<file path="src/rtl/wb_interconnect_pkg.sv">
// wb_interconnect_pkg
// Shared types and constants for the Wishbone 1-master/N-slave interconnect.
//   state_t   : interconnect FSM states
//   ERR_DATA  : read data returned on any error completion
//   selWidth  : width of a slave index (never less than 1 bit)
package wb_interconnect_pkg;

  typedef enum logic [2:0] {
    IDLE,
    BUSY,
    DONE,
    DECERR,
    TOERR
  } state_t;

  localparam logic [31:0] ERR_DATA = 32'hDEAD_BEEF;

  function automatic int selWidth(input int numSlaves);
    return (numSlaves > 1) ? $clog2(numSlaves) : 1;
  endfunction

endpackage

</file>
<file path="src/rtl/wb_addr_decoder.sv">
// wb_addr_decoder
// Combinational priority address decoder. Slave i matches when
// (addr & mask[i]) == base[i]; the lowest matching index wins.
// Ports:
//   i_addr : master address
//   o_hit  : at least one slave matches
//   o_sel  : index of the winning slave (0 when no hit)
module wb_addr_decoder
  import wb_interconnect_pkg::*;
#(
  parameter int NUM_SLAVES = 8,
  parameter int ADDR_WIDTH = 32,
  parameter int SEL_W      = selWidth(NUM_SLAVES),
  parameter logic [NUM_SLAVES*ADDR_WIDTH-1:0] SLAVE_BASE = '0,
  parameter logic [NUM_SLAVES*ADDR_WIDTH-1:0] SLAVE_MASK = '0
) (
  input  logic [ADDR_WIDTH-1:0] i_addr,
  output logic                  o_hit,
  output logic [SEL_W-1:0]      o_sel
);

  // Scan from the highest index down so the lowest matching slave is the
  // last assignment and therefore wins.
  always_comb begin
    o_hit = 1'b0;
    o_sel = '0;
    for (int i = NUM_SLAVES - 1; i >= 0; i--) begin
      if ((i_addr & SLAVE_MASK[i*ADDR_WIDTH +: ADDR_WIDTH]) ==
          SLAVE_BASE[i*ADDR_WIDTH +: ADDR_WIDTH]) begin
        o_hit = 1'b1;
        o_sel = SEL_W'(i);
      end
    end
  end

endmodule

</file>
<file path="src/rtl/wb_interconnect.sv">
// wb_interconnect
// Wishbone classic 1-master/N-slave interconnect. Each master cycle is
// decoded against a base/mask table, the request is registered toward the
// selected slave, and its ack/data are returned. Unmapped addresses, and
// optionally stalled slaves, complete with an error response.
// Optional feature macro: WB_INTERCONNECT_TIMEOUT_EN (slave timeout -> TOERR).
// Ports:
//   clk, rst_n            : clock, synchronous active-low reset
//   cyc_i/stb_i/we_i      : master cycle, strobe, write enable
//   addr_i/data_i         : master address and write data
//   data_o/ack_o/err_o    : registered read data, ack, error to master
//   s_cyc_o/s_stb_o       : per-slave cycle/strobe (one-hot while busy)
//   s_we_o/s_addr_o/s_data_o : broadcast write enable, address, write data
//   s_data_i/s_ack_i      : packed slave read data, slave acks
//   fault_o/fault_addr_o  : error pulse and address of the last faulting cycle
module wb_interconnect
  import wb_interconnect_pkg::*;
#(
  parameter int NUM_SLAVES     = 8,
  parameter int DATA_WIDTH     = 32,
  parameter int ADDR_WIDTH     = 32,
  parameter logic [NUM_SLAVES*ADDR_WIDTH-1:0] SLAVE_BASE = '0,
  parameter logic [NUM_SLAVES*ADDR_WIDTH-1:0] SLAVE_MASK = '0,
  parameter int TIMEOUT_CYCLES = 1024
) (
  input  logic                             clk,
  input  logic                             rst_n,
  input  logic                             cyc_i,
  input  logic                             stb_i,
  input  logic                             we_i,
  input  logic [ADDR_WIDTH-1:0]            addr_i,
  input  logic [DATA_WIDTH-1:0]            data_i,
  output logic [DATA_WIDTH-1:0]            data_o,
  output logic                             ack_o,
  output logic                             err_o,
  output logic [NUM_SLAVES-1:0]            s_cyc_o,
  output logic [NUM_SLAVES-1:0]            s_stb_o,
  output logic                             s_we_o,
  output logic [ADDR_WIDTH-1:0]            s_addr_o,
  output logic [DATA_WIDTH-1:0]            s_data_o,
  input  logic [NUM_SLAVES*DATA_WIDTH-1:0] s_data_i,
  input  logic [NUM_SLAVES-1:0]            s_ack_i,
  output logic                             fault_o,
  output logic [ADDR_WIDTH-1:0]            fault_addr_o
);

  localparam int SEL_W = selWidth(NUM_SLAVES);
  localparam logic [DATA_WIDTH-1:0] ERR_WORD = DATA_WIDTH'(ERR_DATA);

  logic                  w_hit;
  logic [SEL_W-1:0]      w_sel;
  logic [NUM_SLAVES-1:0] w_selOh;
  logic                  w_selAck;
  logic [DATA_WIDTH-1:0] w_selData;

  state_t                r_state;
  logic [NUM_SLAVES-1:0] r_sCyc;
  logic [NUM_SLAVES-1:0] r_sStb;
  logic                  r_sWe;
  logic [ADDR_WIDTH-1:0] r_sAddr;
  logic [DATA_WIDTH-1:0] r_sData;
  logic [DATA_WIDTH-1:0] r_data;
  logic                  r_ack;
  logic                  r_err;
  logic                  r_fault;
  logic [ADDR_WIDTH-1:0] r_faultAddr;

`ifdef WB_INTERCONNECT_TIMEOUT_EN
  localparam int CNT_W = $clog2(TIMEOUT_CYCLES) + 1;
  logic [CNT_W-1:0] r_toCnt;
  logic             w_expired;

  // The counter holds the number of BUSY cycles already completed, so at the
  // edge closing the last allowed cycle it reads TIMEOUT_CYCLES-1.
  assign w_expired = (r_toCnt == CNT_W'(TIMEOUT_CYCLES - 1));
`endif

  wb_addr_decoder #(
    .NUM_SLAVES (NUM_SLAVES),
    .ADDR_WIDTH (ADDR_WIDTH),
    .SEL_W      (SEL_W),
    .SLAVE_BASE (SLAVE_BASE),
    .SLAVE_MASK (SLAVE_MASK)
  ) u_decoder (
    .i_addr (addr_i),
    .o_hit  (w_hit),
    .o_sel  (w_sel)
  );

  always_comb begin
    w_selOh = '0;
    for (int i = 0; i < NUM_SLAVES; i++) begin
      w_selOh[i] = w_hit && (w_sel == SEL_W'(i));
    end
  end

  // r_sCyc is one-hot on the selected slave while BUSY and zero otherwise,
  // so it doubles as the response mux select and masks unselected acks.
  always_comb begin
    w_selAck  = |(s_ack_i & r_sCyc);
    w_selData = '0;
    for (int i = 0; i < NUM_SLAVES; i++) begin
      if (r_sCyc[i]) begin
        w_selData = w_selData | s_data_i[i*DATA_WIDTH +: DATA_WIDTH];
      end
    end
  end

  // Master-side responses are single-cycle pulses: they default low every
  // cycle and are raised only on the edge that enters DONE/DECERR/TOERR.
  always_ff @(posedge clk) begin
    if (!rst_n) begin
      r_state     <= IDLE;
      r_sCyc      <= '0;
      r_sStb      <= '0;
      r_sWe       <= 1'b0;
      r_sAddr     <= '0;
      r_sData     <= '0;
      r_data      <= '0;
      r_ack       <= 1'b0;
      r_err       <= 1'b0;
      r_fault     <= 1'b0;
      r_faultAddr <= '0;
`ifdef WB_INTERCONNECT_TIMEOUT_EN
      r_toCnt     <= '0;
`endif
    end else begin
      r_ack   <= 1'b0;
      r_err   <= 1'b0;
      r_fault <= 1'b0;
      r_data  <= '0;
      case (r_state)
        IDLE: begin
          if (cyc_i && stb_i) begin
            r_sWe   <= we_i;
            r_sAddr <= addr_i;
            r_sData <= data_i;
            if (w_hit) begin
              r_sCyc  <= w_selOh;
              r_sStb  <= w_selOh;
              r_state <= BUSY;
`ifdef WB_INTERCONNECT_TIMEOUT_EN
              r_toCnt <= '0;
`endif
            end else begin
              r_err       <= 1'b1;
              r_fault     <= 1'b1;
              r_data      <= ERR_WORD;
              r_faultAddr <= addr_i;
              r_state     <= DECERR;
            end
          end
        end
        BUSY: begin
`ifdef WB_INTERCONNECT_TIMEOUT_EN
          r_toCnt <= r_toCnt + CNT_W'(1);
`endif
          // A master abort takes precedence: it has stopped listening.
          if (!cyc_i) begin
            r_sCyc  <= '0;
            r_sStb  <= '0;
            r_state <= IDLE;
          end else if (w_selAck) begin
            r_sCyc  <= '0;
            r_sStb  <= '0;
            r_ack   <= 1'b1;
            r_data  <= r_sWe ? '0 : w_selData;
            r_state <= DONE;
          end
`ifdef WB_INTERCONNECT_TIMEOUT_EN
          else if (w_expired) begin
            r_sCyc      <= '0;
            r_sStb      <= '0;
            r_err       <= 1'b1;
            r_fault     <= 1'b1;
            r_data      <= ERR_WORD;
            r_faultAddr <= r_sAddr;
            r_state     <= TOERR;
          end
`endif
        end
        // DONE, DECERR and TOERR last exactly one cycle and ignore requests.
        default: r_state <= IDLE;
      endcase
    end
  end

  assign data_o       = r_data;
  assign ack_o        = r_ack;
  assign err_o        = r_err;
  assign s_cyc_o      = r_sCyc;
  assign s_stb_o      = r_sStb;
  assign s_we_o       = r_sWe;
  assign s_addr_o     = r_sAddr;
  assign s_data_o     = r_sData;
  assign fault_o      = r_fault;
  assign fault_addr_o = r_faultAddr;

endmodule

</file>
<file path="config.mk">
export PLATFORM = asap7
export DESIGN_NAME = wb_interconnect
export DESIGN_NICKNAME = d
export VERILOG_FILES = /design/src/rtl/wb_interconnect_pkg.sv /design/src/rtl/wb_addr_decoder.sv /design/src/rtl/wb_interconnect.sv
export SDC_FILE = /design/constraint.sdc
export NUM_CORES = 1
export LEC_CHECK = 0
export BUFFER_PORTS_ARGS = -buffer_cell BUFx2_ASAP7_75t_R
export CORE_MARGIN = 1.2
export CORE_UTILIZATION = 30
export CORNER = BC
export CTS_CLUSTER_SIZE = 10
export DETAILED_ROUTE_END_ITERATION = 10
export PLACE_DENSITY = 0.8
export SLEW_MARGIN = 40
export SYNTH_ARGS = -nofsm -noshare
export SYNTH_HDL_FRONTEND = slang
export SYNTH_SLANG_ARGS = --single-unit
</file>
<file path="constraint.sdc">
# times in ps, capacitances in fF
create_clock -name clk -period 200 [get_ports clk]
set_clock_uncertainty 5 [all_clocks]
set_input_delay 20 -clock clk [delete_from_list [all_inputs] [get_ports clk]]
set_output_delay 20 -clock clk [all_outputs]
set_load 2 [all_outputs]
</file>
Word-level counts from Yosys, hierarchy flattened. Cells that the tools add are included.

Bits in registers: 109. Bits of input ports: 333. Output and inout bits: 148.

Equal/unequal tests: 3. Multiplexer cells: 17. Bitwise logic cells: 12. Reduce and logical (&&, ||, !) cells: 9.

Operators by type and width (count): $mux W32 (8); $or A32 B32 Y32 (7); $mux W8 (3); $pmux W8 S2 (1); $mux W3 (3); $and A8 B8 Y8 (1); $reduce_or A8 Y1 (1); $pmux W3 S2 (1); $reduce_and A3 Y1 (2); $reduce_or A5 Y1 (1); $not A1 Y1 (4); $reduce_and A2 Y1 (2); $eq A3 B1 Y1 const B (1); $logic_not A3 Y1 (1); $ne A3 B3 Y1 const B (1); $ne A2 B2 Y1 const B (1); $reduce_bool A2 Y1 (1); $logic_and A1 B1 Y1 (1); $mux W1 (1).

Logic depth before layout (Yosys ltp). Gate-level depths: netlist of the first run.

Depth after elaboration: 15. Mapped depth: 5. Mapped depth without buffers: 3.

Modules after synthesis. From an unflattened synthesis of the first run, not the netlist that was laid out.

Cell total of the unflattened synthesis: 802. Area total of the unflattened synthesis: 101.885 µm².

By module, submodules not included: wb_interconnect (instances 1, cells each 796, area each 101.506 µm², seq. area each 41.116 µm²); wb_addr_decoder (instances 1, cells each 6, area each 0.379 µm², seq. area each 0.000 µm²).

Worst setup path after synthesis of the first run. Ideal clock, no wire load.

Path type: register -> register. Start: register r_state[1]. End: register r_data[10] (netlist: data_o[10]). Library setup time: 15.0 ps. Arrival: 140.5 ps. Required time: 180.0 ps. Setup slack: 39.5 ps. Cell stages (with the launch flop): 5. Cell sequence: DFFHQNx1 > AND3x1 > AND5x2 > BUFx3 > AND2x2.

Longest elaborated chain between the ends: 3.

RTL lines: start: declaration (RTL line wb_interconnect.sv:56) `state_t r_state;`; start signal: assignment (RTL line wb_interconnect.sv:113) `r_state <= IDLE;`; start signal: assignment (RTL line wb_interconnect.sv:141) `r_state <= BUSY;`; start signal: assignment (RTL line wb_interconnect.sv:150) `r_state <= DECERR;`; $eq A3 B1 Y1 (RTL line wb_interconnect.sv:132) `case (r_state)`; $not A1 Y1 (no line); $reduce_or A5 Y1 (no line); end signal: assignment (RTL line wb_interconnect.sv:167) `r_data <= r_sWe ? '0 : w_selData;`; end: declaration (RTL line wb_interconnect.sv:62) `logic [DATA_WIDTH-1:0] r_data;`.

No other way between the ends. A chain may end at the register's enable or synchronous reset.

Worst setup path in the final report of the first run. Same ends and word-level chain as after synthesis.

==> metrics.txt, run 1 <==
outcome=completed; CTS tree=done; first-pass GRT wire length=2400 um; number of global-route vias before repair=~4,900; worst skew pair latency=49 ps; fin area=91.1 um2; Syn. warnings=1; largest net degree at the start of global routing=67; Routed Antenna Nets=0; Num CTS Buffers=9; Avg Inst Size Synth=0.127 um2; starting density of the core=30.9%; CP Class=flop to flop; RSZ-0062 raised after global routing=false; Register Area=29.5 um2; critical path fanouts, max=11; CP required=237 ps; via/cell ratio=between 5 and 6; CP Launch Type=flop; clk sink count=101; Ports=481; sequential cell area fraction in the yosys report=around half; Slew Limit Headroom=65.5%; synthesized area=57.4 um2; final hold viol count=0; CORE AREA=186 um2; Filler cells=858; final setup fails=0; Mapped Cells=452; actual slew at the worst max-slew pin=110 ps; DRT iter0 DRCs=between 50 and 60; critical path capture point type=flop; Clock Path Buffers=2; # diodes=0; Yosys cell types=17; Vias=5,297; dpl hpwl=1090 um; Die H=16.2 um; share of cells above drive strength 1=71.3%; pwr dens=18,600 nW/um2; setup TNS=0 ps; Max-Cap Viols=0; fin nets=1,212; largest area contributor in the netlist=DFFHQNx1; Data arrival, critical path=230 ps; Final Slew Violations=0; CTS resizes=0; Pleak=roughly 58 nW; Final min period=193 ps; pre-CTS setup slack=approximately 17 ps; most area-consuming cells after synthesis=DFFHQNx1, OA211x2, OR2x2, INVx1, BUFx2; WL per Instance=1.77 um; placed cell area=71.9 um2; DRC=0; crit-path max cell delay=50 ps; Worst-path clk slew=between 20 and 25 ps; Rows=50; CP cell instances=AND3x1, AND5x2, BUFx3, AND2x2, BUFx2; full die area=263 um2; global route total overflow=0; GRT Resource Usage Total=7.22%; PnR worst setup slack=7.08 ps; Hold Crit Class=primary input to flop; H-tree depth=3; hold_buf cts=about 150; die width=16.2 um; Routed WL=1750 um; Crit path max-delay family=simple AND/OR/NAND/NOR gates; register bit total from synthesis=101; Critical-path top delay cell=DFFHQNx1; Final period util=96.5%; IO Port Bufs=201; Util after Layout=49.0%; Max Clk Rate=5180 MHz; Clock Tree Root=BUFx4; VDD IR-drop max=between 5 and 6 mV; Multi-input gate area=about 18 um2; RD Place Congestion=0.546; area grow syn2layout=58.8%; Bufs and invs on worst path=2; drt pass-1 iters=4; total power=between 1.5 and 2 mW; share of the synthesized area in the top cell type=51.3%; post-CTS setup buffers=0
worst min-delay path: cells and delay by family:
kind,cells,cell delay (ps)
compound gates,2,27
buf+inv,2,25
registers in the layout, summed over array words and instances, names as in the netlist:
name,cells
data_o,32
ack_o,1
r_state,2
s_addr_o,32
s_we_o,1
s_data_o,32
s_stb_o,1
worst paths after layout:
check / startpoint / depth (start not counted) / slack (ps) / endpoint
worst max-delay path: r_state[1] / 5 / 7 / data_o[10]
worst min-delay path: cyc_i / 4 / 6 / s_stb_o[0]
worst max register to register: r_state[1] / 5 / 7 / data_o[10]
worst min register to register: s_stb_o[0] / 2 / 50 / r_state[1]
cell families (layout without fill, tap and decap cells):
| kind of cell | after synthesis | count (layout) | share of synthesized area (%) |
|---|---|---|---|
| buffers and inverters | 175 | 560 | 18.0 |
| and+or+nand+nor | 106 | 106 | 16.7 |
| DFF | 101 | 101 | 51.3 |
| AOI/OAI and AO/OA | 69 | 69 | 13.9 |
| other | 1 | 48 | 0.0762 |
cell type report:
class	count	area share [%]
well taps	100	3.20
multi-input cells	175	19.3
flip-flops and latches	101	32.3
tie cells	48	2.30
clock inverters	1	0.0800
inverters	102	4.94
clock buffers	15	2.29
repair buffers	442	35.6
cell usage in the layout (no fill, tap or decap), drive strengths merged:
cell and count:
AND2 32, AND3 1, AND4 3, AND5 1
BUF 457, DFFHQN 101, INV 103, NAND2 2
OA21 3, OA211 66, OR2 65, OR3 2
TIELO 48
report_power, final:
group | internal [mW] | switching (mW) | total (mW)
registers | 0.800 | 0.0112 | 0.811
clock network | 0.269 | 0.256 | 0.525
logic | 0.216 | 0.146 | 0.362
total | 1.28 | 0.414 | 1.70
through the flow:
step                      cells  hold slack [ps]
after global routing        984             3.38
after CTS                   902            -18.0
final                       984             5.76
after floorplan             499             16.4
after detailed placement    734             30.0
after global placement      734             29.9
synth_stat cells:
master	n
BUFx3	9
INVx2	1
AND4x2	3
DFFHQNx1	101
BUFx2	59
AND2x2	32
OA211x2	66
BUFx6f	5
OR2x2	65
INVx1	100
TIELOx1	1
NAND2x1	2
OR3x1	2
AND3x1	1
OA21x2	3
AND5x2	1
INVx3	1
layer usage:
layer / share of wire, % / GRT usage, % / wire length (um)
M2: 34 / 14.2 / 589
M3: 47 / 13.9 / 818
M4: 11 / 3.96 / 198
M5: 8.0 / 3.48 / 139
M6: 0 / 0 / 0
M7: 0 / 0 / 0
Note: power is estimated with default switching activity, not from simulation.
==> run 2: changes to the inputs <==
--- a/config.mk
+++ b/config.mk
@@ -6,12 +6,15 @@
 export NUM_CORES = 1
 export LEC_CHECK = 0
 export BUFFER_PORTS_ARGS = -buffer_cell BUFx2_ASAP7_75t_R
+export CELL_PAD_IN_SITES_DETAIL_PLACEMENT = 1
+export CELL_PAD_IN_SITES_GLOBAL_PLACEMENT = 1
 export CORE_MARGIN = 1.2
-export CORE_UTILIZATION = 30
+export CORE_UTILIZATION = 25
 export CORNER = BC
 export CTS_CLUSTER_SIZE = 10
 export DETAILED_ROUTE_END_ITERATION = 10
-export PLACE_DENSITY = 0.8
+export PLACE_DENSITY = 0.93
+export RECOVER_POWER = 50
 export SLEW_MARGIN = 40
 export SYNTH_ARGS = -nofsm -noshare
 export SYNTH_HDL_FRONTEND = slang
==> run 2 against run 1 <==
Effect of this change: clock power down 8.6%; final cell count up 1.0%; combinational power up 1%; register-to-register slack better by 2 ps; non-clock buffer count unchanged; count of clock-buffer cells in the layout down 1; worst hold slack worse by 0.59 ps; via count up 0.36%; sequential power about the same; power down 2.4%; die area up 17%; global-route usage up 0.077 points; largest power group unchanged.
==> metrics.txt, run 2 (same netlist as run 1, synthesis figures left out) <==
Vias=5,316 (was 5,297); Final min period=190 ps (was 193 ps); total power=1.66 mW (was 1.70 mW); final hold viol count=0 (unchanged); CP required=237 ps (about the same); Non-Filler Instances=994 (was 984); Routed WL=2080 um (was 1750 um); largest net degree at the start of global routing=67 (unchanged); Slew Limit Headroom=65.7% (was 65.5%); RD Place Congestion=0.528 (was 0.546); Data arrival, critical path=227 ps (was 230 ps); full die area=308 um2 (was 263 um2); Ports=481 (unchanged); Worst-path clk slew=26 ps (was 22 ps); final setup fails=0 (unchanged); actual slew at the worst max-slew pin=110 ps (about the same); crit-path max cell delay=50 ps (about the same); number of global-route vias before repair=5,262 (was 4,886); CTS resizes=0 (unchanged); Routed Antenna Nets=0 (unchanged); Pleak=57.2 nW (was 57.6 nW); H-tree depth=3 (unchanged); WL per Instance=2.09 um (was 1.77 um); pre-CTS setup slack=19.4 ps (was 16.8 ps); outcome=completed (unchanged); IO Port Bufs=201 (unchanged); placed cells=744 (was 734); via/cell ratio=5.35 (was 5.38); GRT Resource Usage Total=7.30% (was 7.22%); fin nets=1,212 (unchanged); Die H=17.6 um (was 16.2 um); Clock Path Buffers=2 (unchanged); pwr dens=18,200 nW/um2 (was 18,600 nW/um2); # diodes=0 (unchanged); CTS tree=done (unchanged); VDD IR-drop max=4.45 mV (was 5.16 mV); Final period util=95.2% (was 96.5%); Critical-path top delay cell=DFFHQNx1 (unchanged); CP cell instances=AND3x1, AND5x2, BUFx3, AND2x2, BUFx2 (unchanged); most frequent cells in the layout=BUFx2, DFFHQNx1, INVx1 (unchanged); DRT iter0 DRCs=50 (was 57); Filler cells=1,538 (was 858); die width=17.6 um (was 16.2 um); worst skew pair latency=49 ps (about the same); CORE AREA=224 um2 (was 186 um2); global route total overflow=0 (unchanged); Max-Cap Viols=0 (unchanged); Num CTS Buffers=9 (unchanged); dpl hpwl=1220 um (was 1090 um); commonest non-fill, non-tap cell in the layout=BUFx2 (unchanged); CP Launch Type=flop (unchanged); critical path capture point type=flop (unchanged); area grow syn2layout=58.7% (was 58.8%); Clock Tree Root=BUFx4 (unchanged); RSZ-0062 raised after global routing=false (unchanged); critical path fanouts, max=24 (was 11); share of cells above drive strength 1=71.3% (unchanged); first-pass GRT wire length=2750 um (was 2400 um); Final Slew Violations=0 (unchanged); DRC=0 (unchanged); PnR worst setup slack=9.53 ps (was 7.08 ps); setup TNS=0 ps (unchanged); Hold Crit Class=primary input to flop (unchanged); clk sink count=101 (unchanged); starting density of the core=25.7% (was 30.9%); CP Class=flop to flop (unchanged); Rows=55 (was 50); Max Clk Rate=5250 MHz (was 5180 MHz); drt pass-1 iters=4 (unchanged)
==> run 2: cell types whose count changed in the layout (fill, tap and decap cells not counted) <==
cell | previous run | this run
BUFx3 | 5 | 6
BUFx4f | 1 | 2
BUFx12 | 2 | 0
BUFx6f | 2 | 1
INVx3 | 2 | 3
==> run 2: area by class of cell <==
cell class	instances	area, um2	area share (%)
clock inverters	2	0.146	0.160
clock buffers	14	1.74	1.90
inverters	102	4.51	4.95
well taps	110	3.21	3.52
multi-input cells	175	17.6	19.3
flip-flops and latches	101	29.5	32.3
tie cells	48	2.10	2.30
repair buffers	442	32.4	35.5
==> run 2: per-stage QoR <==
stage	instance area (um2)	util, %	hold slack, ps
2_1_floorplan	59.4	-	16.4
3_3_place_gp	72.2	32.3	29.9
3_5_place_dp	72.2	32.3	30.0
4_1_cts	85.2	38.1	-19.3
5_1_grt	91.1	40.7	2.14
6_report	91.1	40.7	5.17
==> run 2: path summary, 6_finish.rpt <==
| check | endpoint | slack (ps) | from | cells past startpoint |
|---|---|---|---|---|
| worst max-delay path | data_o[26] | 10 | r_state[1] | 5 |
| worst min-delay path | s_data_o[31] | 5 | data_i[31] | 4 |
| worst max register to register | data_o[26] | 10 | r_state[1] | 5 |
| worst min register to register | r_state[1] | 50 | s_stb_o[0] | 2 |
==> run 2: critical path: cells and delay by family, from the launching register on <==
family        cells  cell delay (ps)
simple gates      3               84
flops             1               50
buf+inv           2               41
==> run 2: per-layer routing <==
layer  wire length [um]  track usage, %  up-vias
M6                    0               0        0
M3                 1050            15.0      356
M7                    0               0        -
M1                    -               -     2136
M2                  636            12.5     2668
M5                  161            4.00        0
M4                  228            4.26      156
==> run 2: timing repair <==
| action | in CTS | in global routing |
|---|---|---|
| endpoints found under the hold margin | 101 | 41 |
| hold buffers | 153 | 81 |
| setup buffers | 0 | 0 |
==> run 2: power by group <==
group / internal [mW] / total, mW / switching, mW
Sequential: 0.800 / 0.812 / 0.0118
Combinational: 0.216 / 0.367 / 0.151
Clock: 0.216 / 0.480 / 0.263
Total: 1.23 / 1.66 / 0.426
==> run 3: changes to the inputs <==
--- a/config.mk
+++ b/config.mk
@@ -11,6 +11,7 @@
 export CORE_MARGIN = 1.2
 export CORE_UTILIZATION = 25
 export CORNER = BC
+export CTS_BUF_LIST = BUFx2_ASAP7_75t_R BUFx4_ASAP7_75t_R BUFx8_ASAP7_75t_R
 export CTS_CLUSTER_SIZE = 10
 export DETAILED_ROUTE_END_ITERATION = 10
 export PLACE_DENSITY = 0.93
==> run 3 against run 2 <==
Effect of this change: maximum frequency shrank 0.11%; first-iteration DRC count shrank 28%; final area shrank 0.26%; die area is the same; global-route usage is essentially flat; count of clock-buffer cells in the layout shrank 1; final cell count is the same; worst setup slack lost 0.20 ps; critical endpoint unchanged; largest cell class unchanged; largest power group unchanged.
==> metrics.txt, run 3 (same netlist as run 1, synthesis figures left out) <==
outcome=completed (unchanged); via/cell ratio=5.39 (was 5.35); Clock Path Buffers=2 (unchanged); number of global-route vias before repair=5,264 (was 5,262); Filler cells=1,543 (was 1,538); starting density of the core=25.7% (unchanged); commonest non-fill, non-tap cell in the layout=BUFx2 (unchanged); DRT iter0 DRCs=36 (was 50); DRT M2 WL=633 um (was 636 um); Rows=55 (unchanged); H-tree depth=3 (unchanged); total power=1.62 mW (was 1.66 mW); placed cells=744 (unchanged); CP Class=flop to flop (unchanged); most frequent cells in the layout=BUFx2, DFFHQNx1, INVx1 (unchanged); Worst-path clk slew=26 ps (about the same); CORE AREA=224 um2 (unchanged); CP required=237 ps (about the same); area grow syn2layout=58.3% (was 58.7%); Num CTS Buffers=9 (unchanged); critical path capture point type=flop (unchanged); Final min period=191 ps (was 190 ps); CP cell instances=AND3x1, AND5x2, BUFx3, AND2x2, BUFx2 (unchanged); R2R Setup Slk=9 ps (was 10 ps); final setup fails=0 (unchanged); worst skew pair latency=49 ps (about the same); pre-CTS setup slack=19.4 ps (unchanged); M3 WL=1070 um (was 1050 um); IO Port Bufs=201 (unchanged); dpl hpwl=1220 um (unchanged); Ports=481 (unchanged); Pleak=56.9 nW (was 57.2 nW); setup TNS=0 ps (unchanged); WL per Instance=2.10 um (was 2.09 um); full die area=308 um2 (unchanged); drt pass-1 iters=4 (unchanged); Non-Filler Instances=994 (unchanged); VDD IR-drop max=4.10 mV (was 4.45 mV); PnR worst setup slack=9.33 ps (was 9.53 ps); final hold viol count=0 (unchanged); global route total overflow=0 (unchanged); Register Area=29.5 um2 (unchanged); DRC=0 (unchanged); Max Clk Rate=5240 MHz (was 5250 MHz); largest net degree at the start of global routing=67 (unchanged); M4 wire length=232 um (was 228 um); Max-Cap Viols=0 (unchanged); Die H=17.6 um (unchanged); Slew Limit Headroom=66.3% (was 65.7%); Bufs and invs on worst path=2 (unchanged); Hold Crit Class=primary input to flop (unchanged); crit-path max cell delay=50 ps (about the same); RSZ-0062 raised after global routing=false (unchanged); Routed Antenna Nets=0 (unchanged); Final period util=95.3% (was 95.2%); actual slew at the worst max-slew pin=108 ps (was 110 ps); fin nets=1,212 (unchanged); GRT Resource Usage Total=7.31% (was 7.30%); Critical-path top delay cell=DFFHQNx1 (unchanged); # diodes=0 (unchanged); WHS=5.18 ps (was 5.17 ps); Routed WL=2090 um (was 2080 um); Final Slew Violations=0 (unchanged); Crit path max-delay family=simple AND/OR/NAND/NOR gates (unchanged); RD Place Congestion=0.528 (unchanged); first-pass GRT wire length=2760 um (was 2750 um); CTS tree=done (unchanged); share of cells above drive strength 1=71.3% (unchanged); clk sink count=101 (unchanged); Vias=5,358 (was 5,316); Multi-input gate area=17.6 um2 (unchanged); pwr dens=17,800 nW/um2 (was 18,200 nW/um2); die width=17.6 um (unchanged); CP Launch Type=flop (unchanged); critical path fanouts, max=24 (unchanged); Clock Tree Root=BUFx4 (unchanged); Data arrival, critical path=227 ps (about the same); CTS resizes=0 (unchanged)
run 3: cell count changes in the layout (fill, tap and decap cells not counted):
cell | previous run | this run
BUFx4f | 2 | 0
BUFx8 | 0 | 2
BUFx24 | 1 | 0
INVx4 | 0 | 1
run 3: repair_timing:
action,in CTS,in global routing
endpoints found under the hold margin,101,41
endpoints found under the setup margin,0,0
setup buffers,0,0
hold buffers,153,81
run 3: where the power goes:
group | switching (mW) | internal, mW | total [mW]
clock network | 0.263 | 0.174 | 0.437
registers | 0.0119 | 0.800 | 0.812
logic | 0.152 | 0.216 | 0.367
total | 0.426 | 1.19 | 1.62
run 3: path summary, 6_finish.rpt:
kind                            startpoint           end  cells after the start
worst max-delay path            r_state[1]    data_o[26]                      5
worst min-delay path            data_i[31]  s_data_o[31]                      4
worst max register to register  r_state[1]    data_o[26]                      5
worst min register to register  s_stb_o[0]    r_state[1]                      2
run 3: tightest hold or removal path: cells and delay by family:
family | cells | cell delay (ps)
compound gates | 1 | 21
buf+inv | 3 | 34
run 3: layout make-up:
cell class	instances	area share (%)
clock inverters	3	0.257
tie cells	48	2.31
repair buffers	442	35.6
multi-input cells	175	19.3
clock buffers	13	1.56
flip-flops and latches	101	32.4
well taps	110	3.53
inverters	102	4.96
run 3: layer usage:
| layer | up-vias | global-route usage [%] | share of wire (%) |
|---|---|---|---|
| M2 | 2703 | 12.5 | 30 |
| M3 | 361 | 15.1 | 51 |
| M4 | 154 | 4.26 | 11 |
| M5 | 2 | 4.00 | 7.3 |
| M1 | 2136 | - | - |
| M6 | 2 | 0 | 0 |
| M7 | - | 0 | 0 |
run 3: stage by stage:
stage          instance area (um2)  util (%)
2_1_floorplan                 59.4         -
3_3_place_gp                  72.2      32.3
3_5_place_dp                  72.2      32.3
4_1_cts                       85.0      38.0
5_1_grt                       90.9      40.6
6_report                      90.9      40.6
